$ cat config.mk
export PLATFORM = asap7
export DESIGN_NAME = mmio_bus_decoder_flat
export DESIGN_NICKNAME = d
export VERILOG_FILES = /design/src/rtl/mmio_bus_decoder_if.sv /design/src/rtl/mmio_bus_decoder.sv /design/src/flat_wrapper.sv
export SDC_FILE = /design/constraint.sdc
export NUM_CORES = 1
export LEC_CHECK = 0
export ABC_AREA = 1
export BUFFER_PORTS_ARGS = -buffer_cell BUFx2_ASAP7_75t_R
export CAP_MARGIN = 40
export CORE_UTILIZATION = 30
export CORNER = BC
export DETAILED_ROUTE_END_ITERATION = 6
export GPL_TIMING_DRIVEN = 0
export PLACE_DENSITY = 0.57
export SETUP_SLACK_MARGIN = 30.0
export SLEW_MARGIN = 40
export SYNTH_ARGS = -nofsm -noshare
export SYNTH_HDL_FRONTEND = slang
export SYNTH_SLANG_ARGS = --single-unit
$ cat constraint.sdc
# times in ps, capacitances in fF
create_clock -name clk -period 300 [get_ports clk]
set_clock_uncertainty 5 [all_clocks]
set_input_delay 60 -clock clk [delete_from_list [all_inputs] [get_ports clk]]
set_output_delay 60 -clock clk [all_outputs]
set_load 2 [all_outputs]
$ cat src/rtl/mmio_bus_decoder_if.sv
// Signal bundle between the core's load/store port, the MMIO decoder and its slave ports.
// The "master" view is the environment (core plus slaves); "slave" is the decoder's own view.
interface mmio_bus_decoder_if #(
    parameter int ADDR_W   = 32,
    parameter int DATA_W   = 32,
    parameter int N_SLAVES = 4
);
    logic                         cpu_req;
    logic                         cpu_we;
    logic [ADDR_W-1:0]            cpu_addr;
    logic [DATA_W-1:0]            cpu_wdata;
    logic [DATA_W-1:0]            cpu_rdata;
    logic                         cpu_ready;
    logic                         cpu_err;
    logic [7:0]                   err_count;
    logic [N_SLAVES-1:0]          s_req;
    logic                         s_we;
    logic [ADDR_W-1:0]            s_addr;
    logic [DATA_W-1:0]            s_wdata;
    logic [N_SLAVES*DATA_W-1:0]   s_rdata;
    logic [N_SLAVES-1:0]          s_ready;

    modport master (
        output cpu_req, cpu_we, cpu_addr, cpu_wdata,
        input  cpu_rdata, cpu_ready, cpu_err, err_count,
        input  s_req, s_we, s_addr, s_wdata,
        output s_rdata, s_ready
    );

    modport slave (
        input  cpu_req, cpu_we, cpu_addr, cpu_wdata,
        output cpu_rdata, cpu_ready, cpu_err, err_count,
        output s_req, s_we, s_addr, s_wdata,
        input  s_rdata, s_ready
    );
endinterface

$ cat src/rtl/mmio_bus_decoder.sv
// Memory-mapped decoder: routes one core access at a time to a slave selected by an address
// field, with per-slave request/ready handshake, unmapped/timeout errors and an error counter.
module mmio_bus_decoder #(
    parameter int ADDR_W   = 32,
    parameter int DATA_W   = 32,
    parameter int N_SLAVES = 4,
    parameter int SEL_LSB  = 7,
    parameter int SEL_W    = 2,
    parameter int TIMEOUT  = 15
) (
    input  logic              clk,
    input  logic              reset,
    mmio_bus_decoder_if.slave bus
);
    localparam int CNT_W = (TIMEOUT > 1) ? $clog2(TIMEOUT) : 1;

    typedef enum logic [1:0] {IDLE, ACCESS, RESP} state_t;

    state_t              state;
    state_t              state_next;
    logic [SEL_W-1:0]    sel;
    logic                sel_mapped;
    logic [N_SLAVES-1:0] sel_onehot;
    logic [N_SLAVES-1:0] req;
    logic                we;
    logic [ADDR_W-1:0]   addr;
    logic [DATA_W-1:0]   wdata;
    logic [DATA_W-1:0]   rdata;
    logic                ready;
    logic                err;
    logic [7:0]          err_cnt;
    logic [CNT_W-1:0]    cnt;
    logic                slave_ready;
    logic [DATA_W-1:0]   slave_rdata;
    logic                timed_out;

    function automatic logic [7:0] sat_inc8(input logic [7:0] v);
        return (v == 8'hFF) ? v : v + 8'd1;
    endfunction

    assign sel        = bus.cpu_addr[SEL_LSB +: SEL_W];
    assign sel_mapped = (32'(sel) < N_SLAVES);
    assign timed_out  = (cnt == CNT_W'(TIMEOUT - 1));

    always_comb begin
        sel_onehot = '0;
        for (int i = 0; i < N_SLAVES; i++) begin
            sel_onehot[i] = (32'(sel) == i);
        end
    end

    // The registered one-hot request doubles as the response mux select, so ready and read
    // data from slaves that are not being addressed never reach the core.
    always_comb begin
        slave_ready = 1'b0;
        slave_rdata = '0;
        for (int i = 0; i < N_SLAVES; i++) begin
            if (req[i]) begin
                slave_ready = bus.s_ready[i];
                slave_rdata = bus.s_rdata[i*DATA_W +: DATA_W];
            end
        end
    end

    always_ff @(posedge clk or negedge reset) begin
        if (!reset) begin
            state <= IDLE;
        end else begin
            state <= state_next;
        end
    end

    always_comb begin
        state_next = state;
        case (state)
            IDLE:    if (bus.cpu_req) state_next = sel_mapped ? ACCESS : RESP;
            ACCESS:  if (slave_ready || timed_out) state_next = RESP;
            RESP:    state_next = IDLE;
            default: state_next = IDLE;
        endcase
    end

    // Response fields are loaded on the edge that enters RESP, so cpu_ready is high exactly
    // while the FSM sits in RESP and a request still held there is not re-sampled.
    always_ff @(posedge clk or negedge reset) begin
        if (!reset) begin
            req     <= '0;
            we      <= 1'b0;
            addr    <= '0;
            wdata   <= '0;
            rdata   <= '0;
            ready   <= 1'b0;
            err     <= 1'b0;
            err_cnt <= '0;
            cnt     <= '0;
        end else begin
            ready <= 1'b0;
            case (state)
                IDLE: begin
                    if (bus.cpu_req) begin
                        we    <= bus.cpu_we;
                        addr  <= bus.cpu_addr;
                        wdata <= bus.cpu_wdata;
                        cnt   <= '0;
                        if (sel_mapped) begin
                            req <= sel_onehot;
                        end else begin
                            ready   <= 1'b1;
                            err     <= 1'b1;
                            rdata   <= '0;
                            err_cnt <= sat_inc8(err_cnt);
                        end
                    end
                end
                ACCESS: begin
                    if (slave_ready) begin
                        req   <= '0;
                        ready <= 1'b1;
                        err   <= 1'b0;
                        rdata <= we ? '0 : slave_rdata;
                    end else if (timed_out) begin
                        req     <= '0;
                        ready   <= 1'b1;
                        err     <= 1'b1;
                        rdata   <= '0;
                        err_cnt <= sat_inc8(err_cnt);
                    end else begin
                        cnt <= cnt + CNT_W'(1);
                    end
                end
                RESP: begin
                    cnt <= '0;
                end
                default: begin
                    req <= '0;
                end
            endcase
        end
    end

    assign bus.cpu_rdata = rdata;
    assign bus.cpu_ready = ready;
    assign bus.cpu_err   = err;
    assign bus.err_count = err_cnt;
    assign bus.s_req     = req;
    assign bus.s_we      = we;
    assign bus.s_addr    = addr;
    assign bus.s_wdata   = wdata;
endmodule

$ cat src/flat_wrapper.sv
// flat-port wrapper written by rule: the top's interface ports become plain ports
module mmio_bus_decoder_flat 
#(
    parameter int ADDR_W   = 32,
    parameter int DATA_W   = 32,
    parameter int N_SLAVES = 4,
    parameter int SEL_LSB  = 7,
    parameter int SEL_W    = 2,
    parameter int TIMEOUT  = 15
)
  (clk, reset, bus_cpu_req, bus_cpu_we, bus_cpu_addr, bus_cpu_wdata, bus_cpu_rdata, bus_cpu_ready, bus_cpu_err, bus_err_count, bus_s_req, bus_s_we, bus_s_addr, bus_s_wdata, bus_s_rdata, bus_s_ready);
  mmio_bus_decoder_if #(.ADDR_W(ADDR_W), .DATA_W(DATA_W), .N_SLAVES(N_SLAVES)) bus_i ();
  input  logic clk;
  input  logic reset;
  input wire logic [$bits(bus_i.cpu_req)-1:0] bus_cpu_req;
  input wire logic [$bits(bus_i.cpu_we)-1:0] bus_cpu_we;
  input wire logic [$bits(bus_i.cpu_addr)-1:0] bus_cpu_addr;
  input wire logic [$bits(bus_i.cpu_wdata)-1:0] bus_cpu_wdata;
  output wire logic [$bits(bus_i.cpu_rdata)-1:0] bus_cpu_rdata;
  output wire logic [$bits(bus_i.cpu_ready)-1:0] bus_cpu_ready;
  output wire logic [$bits(bus_i.cpu_err)-1:0] bus_cpu_err;
  output wire logic [$bits(bus_i.err_count)-1:0] bus_err_count;
  output wire logic [$bits(bus_i.s_req)-1:0] bus_s_req;
  output wire logic [$bits(bus_i.s_we)-1:0] bus_s_we;
  output wire logic [$bits(bus_i.s_addr)-1:0] bus_s_addr;
  output wire logic [$bits(bus_i.s_wdata)-1:0] bus_s_wdata;
  input wire logic [$bits(bus_i.s_rdata)-1:0] bus_s_rdata;
  input wire logic [$bits(bus_i.s_ready)-1:0] bus_s_ready;
  assign bus_i.cpu_req = bus_cpu_req;
  assign bus_i.cpu_we = bus_cpu_we;
  assign bus_i.cpu_addr = bus_cpu_addr;
  assign bus_i.cpu_wdata = bus_cpu_wdata;
  assign bus_cpu_rdata = bus_i.cpu_rdata;
  assign bus_cpu_ready = bus_i.cpu_ready;
  assign bus_cpu_err = bus_i.cpu_err;
  assign bus_err_count = bus_i.err_count;
  assign bus_s_req = bus_i.s_req;
  assign bus_s_we = bus_i.s_we;
  assign bus_s_addr = bus_i.s_addr;
  assign bus_s_wdata = bus_i.s_wdata;
  assign bus_i.s_rdata = bus_s_rdata;
  assign bus_i.s_ready = bus_s_ready;
  mmio_bus_decoder #(.ADDR_W(ADDR_W), .DATA_W(DATA_W), .N_SLAVES(N_SLAVES), .SEL_LSB(SEL_LSB), .SEL_W(SEL_W), .TIMEOUT(TIMEOUT)) u_core (.clk(clk), .reset(reset), .bus(bus_i));
endmodule
# Yosys cells after proc, flatten, opt, wreduce, memory -nomap -nowiden
# Cells that the tools add are included.
[op_classes]
addsub = 2
eq_ne = 12
mux = 27
bitwise = 3
n_reduce_logical = 11
[op_table]
columns = ["op", "n"]
rows = [
  ["32-bit two-way mux", 7],
  ["4-bit two-way mux", 6],
  ["4-bit one-hot mux with 3 select lines", 2],
  ["1-bit two-way mux", 9],
  ["8-bit by 1-bit adder with 8-bit output, second input constant", 1],
  ["8-bit == test, second input constant", 1],
  ["4-bit AND reduction", 2],
  ["2-bit == test, second input constant", 3],
  ["2-bit inequality test, second input constant", 3],
  ["2-bit AND reduction", 3],
  ["4-bit by 1-bit adder with 4-bit output, second input constant", 1],
  ["2-bit by 1-bit == test with 1-bit output, second input constant", 2],
  ["4-bit == test, second input constant", 1],
  ["2-bit logical NOT", 2],
  ["2-bit two-way mux", 2],
  ["2-bit one-hot mux with 2 select lines", 1],
  ["3-bit by 1-bit inequality test with 1-bit output, second input constant", 1],
  ["1-bit NOT", 3],
  ["3-bit AND reduction", 1],
  ["3-bit nonzero test", 1],
  ["2-bit by 1-bit inequality test with 1-bit output, second input constant", 1],
  ["2-bit nonzero test", 1],
  ["1-bit logical OR", 1],
]
[totals]
regBits = 117
output_inout_bits = 111
word_cells = 65

# Longest topological paths before layout
[logic_depth]
ltp_word = 7
ltp_mapped = 10
depth_no_buf = 8

# Worst setup path before layout
# No wires, ideal clock.
[synth_path]
path_kind = "reg-to-reg"
startpoint = "register u_core.req[3] (netlist: u_core.bus.s_req[3])"
endpoint = "register u_core.err_cnt[0] (netlist: u_core.bus.err_count[0])"
t_arrival_ps = 185.6
t_required_ps = 280.3
path_slack_ps = 94.7
path_stages_with_launch = 9
n_path_buf = 1
period_less_slack_ps = 205.3
path_cell_list = "DFFASRHQNx1 BUFx6f INVx3 AND2x4 INVx1 NAND2x2 NOR2x1 NAND2x2 XOR2x2"
[synth_via]
elab_chain_len = 3
[synth_lines]
columns = ["item", "line", "text"]
rows = [
  ["from (decl)", "mmio_bus_decoder.sv:24", "logic [N_SLAVES-1:0] req;"],
  ["from (signal assigned)", "mmio_bus_decoder.sv:106", "req <= sel_onehot;"],
  ["1-bit two-way mux", "mmio_bus_decoder.sv:58", "if (req[i]) begin"],
  ["1-bit NOT (no source line)", "n/a", ""],
  ["4-bit AND reduction (no source line)", "n/a", ""],
  ["to (signal assigned)", "mmio_bus_decoder.sv:111", "err_cnt <= sat_inc8(err_cnt);"],
  ["to (signal assigned)", "mmio_bus_decoder.sv:126", "err_cnt <= sat_inc8(err_cnt);"],
  ["to (decl)", "mmio_bus_decoder.sv:31", "logic [7:0] err_cnt;"],
]
# Every way passes these cells.
# A chain may end at the register's enable or synchronous reset.

# Worst setup path after layout
[layout_path]
startpoint = "register u_core.req[2] (netlist: u_core.bus.s_req[2])"
endpoint = "output bus_s_req[2]"
[layout_lines]
columns = ["item", "line", "text"]
rows = [
  ["to (decl)", "flat_wrapper.sv:23", "output wire logic [$bits(bus_i.s_req)-1:0] bus_s_req;"],
]
# No word-level cell between the ends.

==> key figures <==
Placement
  • Placed Area: 137 um^2
  • DP Wirelength: 2.21 mm
  • Port buffer count: 310
  • Gp weighted congestion: between 0.5 and 0.6

Timing
  • Max Freq: 3860 MHz
  • Final Setup Violations: 0
  • Hold Vio Cnt, Final: 0
  • Slew Viols, Final: 0
  • Crit path time final: 259 ps
  • Slew @ Worst Pin: 62.9 ps
  • RSZ-0062 raised after global routing: true
  • Tcrit/Tclk final: 86.3%
  • Sum Neg Setup Slack: 0 ps
  • Slew margin rel.: 80.3%

Drt
  • Detail Route Antenna Nets: 0
  • Vias per inst: 5.89
  • Routed WL: approximately 2.7 mm
  • Total number of vias: 8234
  • First-pass detailed-route iteration total: 4
  • Wirelength per Cell: 1.94 um
  • DR iter-0 viols: 105
  • Residual DRC count: 0

Critical path
  • Crit path kind: reg2out
  • CP Max Fanout: 10
  • Worst Setup Start Kind: register
  • Crit path arrival time: 194 ps
  • Critical Path RT: ~240 ps
  • Worst Setup End Kind: output port

Clocking
  • CTS tree: built
  • Clock buffer count from CTS: 17
  • Max clock buf depth: 2
  • CTS Sinks: 117
  • H-Tree Depth: 4
  • CTS root buffer: BUFx4
  • Setup bufs post-CTS: 0
  • Worst-path clk slew: 12 ps
  • Worst skew pair latency: 61 ps

GRT
  • Pin count of the biggest net entering global routing: 35
  • Global-route wire length before repair: 4.25 mm
  • GRT Residual Overflow: 0
  • Vias in the first global route: a little under 8000
  • All-layer global routing usage: 7.86%

Floorplanning
  • Chip Height: 20.6 um
  • DIE AREA: 425 um^2
  • Site Rows: 68
  • Initial Utilization: 30.5%
  • Core region area: roughly 340 um^2
  • Num ports: 311
  • Die width: 20.6 um

Layout
  • Share of cells above drive strength 1: 37.8%
  • N_diodes: 0
  • Nets: 1451
  • Layout Cell Area excl Fill: 142 um^2
  • Commonest non-fill, non-tap cell in the layout: BUFx2
  • Area Overhead vs Synth: 37.0%
  • Fin util: 41.8%
  • Most frequent cells in the layout: 345 x BUFx2, 125 x INVx1, 117 x DFFASRHQNx1, 117 x TIEHIx1, 113 x NOR2x1

Logic synthesis
  • Synth cell types: 25
  • Yosys warning count: 1
  • Register bit total from synthesis: 117
  • Gate Count Post-Synth: 802
  • Syn Area/Cell: around 0.13 um^2
  • Mapped cell area: 104 um^2
  • Sequential area share after synthesis: 42.6%

Pwr
  • Pleak: 75.1 nW
  • PD cells: approximately 30000 nW/um^2
  • Internal Pwr Total: 2.50 mW
  • Sequential power share: approximately a quarter
  • Max VDD drop: 6.67 mV
  • P_sw: ~1.8 mW
  • Sw Share: 42.4%
  • Clk pwr share: 17.3%
  • Comb pwr share: a little under three fifths

Status
  • Status: finished clean

Worst hold path
  • Hold Crit Class: in2reg

Flow run
  • Max_cap viols: 0
## worst paths after layout
kind	startpoint	to	slack, ps	cells after the start
max	u_core.bus.s_req[2]	bus_s_req[2]	41	4
min	bus_cpu_wdata[13]	u_core.bus.s_wdata[13]	6	2
max reg2reg	u_core.bus.s_req[3]	u_core.bus.cpu_rdata[3]	70	9
min reg2reg	u_core.bus.s_req[0]	u_core.bus.s_req[0]	36	1
max in group asynchronous	reset	u_core.bus.cpu_rdata[7]	191	4
min in group asynchronous	reset	u_core.bus.s_addr[17]	14	2
## kinds of logic (layout without fill, tap and decap cells)
kind of cell / Yosys count / in the layout / share of synthesized area, %
AOI/OAI and AO/OA: 227 / 227 / 23.6
xor gates and xnor gates: 7 / 7 / 1.08
buffers and inverters: 176 / 521 / 9.21
DFF: 117 / 117 / 42.6
other: 1 / 117 / 0.0421
and+or+nand+nor: 274 / 274 / 23.5
## registers in the layout (all words and copies together) (netlist names)
register              flops
u_core.bus.cpu_rdata     32
u_core.bus.s_we           1
u_core.state              2
u_core.bus.s_addr        32
u_core.bus.err_count      8
u_core.bus.s_req          4
u_core.bus.s_wdata       32
u_core.bus.cpu_err        1
u_core.bus.cpu_ready      1
u_core.cnt                4
## layer usage
layer	wire length (um)	track usage [%]	share of wire, %
M7	0	0	0
M6	0	0	0
M5	152	3.00	5.6
M4	342	4.47	13
M3	1130	13.5	42
M2	1100	18.1	40
## power by group through the flow
stage / Sequential [mW] / Clock, mW / Combinational, mW
finish: 1.12 / 0.751 / 2.48
global route: 1.13 / 0.782 / 2.62
CTS: 1.12 / 0.765 / 2.51
detailed placement: 1.13 / 0 / 2.50
global placement: 1.13 / 0 / 2.49
floorplan: 1.11 / 0 / 1.90
## through the flow
step / hold slack [ps] / cells / setup slack [ps] / total power, mW
after detailed placement: 36.2 / 1367 / 66.8 / 3.63
after global placement: 36.2 / 1364 / 67.6 / 3.62
final: 6.14 / 1399 / 41.0 / 4.34
after floorplan: 33.5 / 918 / 94.7 / 3.02
after global routing: 2.31 / 1399 / 29.9 / 4.54
after CTS: 0.0232 / 1398 / 31.6 / 4.39
## cell usage after synthesis (all sizes together)
cell type / n / area share, %
AND2: 37 / 3.2
AND3: 9 / 0.76
AND4: 2 / 0.20
AO21: 68 / 5.7
AOI21: 103 / 12
BUF: 47 / 3.7
DFFASRHQN: 117 / 43
INV: 129 / 5.5
NAND2: 78 / 6.7
NAND3: 2 / 0.31
NOR2: 113 / 9.5
OA21: 3 / 0.29
OAI21: 51 / 5.7
OAI22: 2 / 0.28
OR2: 32 / 2.7
OR4: 1 / 0.098
TIEHI: 1 / 0.042
XNOR2: 1 / 0.15
XOR2: 6 / 0.93
## critical path: stages, from the launching register on
cell         delay, ps
DFFASRHQNx1         38
BUFx3               24
INVx3               18
BUFx3               27
BUFx2               20
## what timing repair did
item | 4_1_cts | 5_1_grt
endpoints found under the hold margin | 0 | 2
gates resized for setup | 2 | 2
hold buffers | 0 | 1
gates cloned | 0 | 0
endpoints found under the setup margin | 2 | 2
## area by class of cell
cell class              count  area (um^2)
tie cells                 117         5.12
multi-input cells         508         50.0
well taps                 136         3.97
clock inverters             4        0.321
clock buffers              27         5.37
plain buffers              47         3.91
fillers                  1869          199
flip-flops and latches    117         44.4
repair buffers            314         23.7
inverters                 129         5.73
Note: power is estimated with default switching activity, not from simulation.
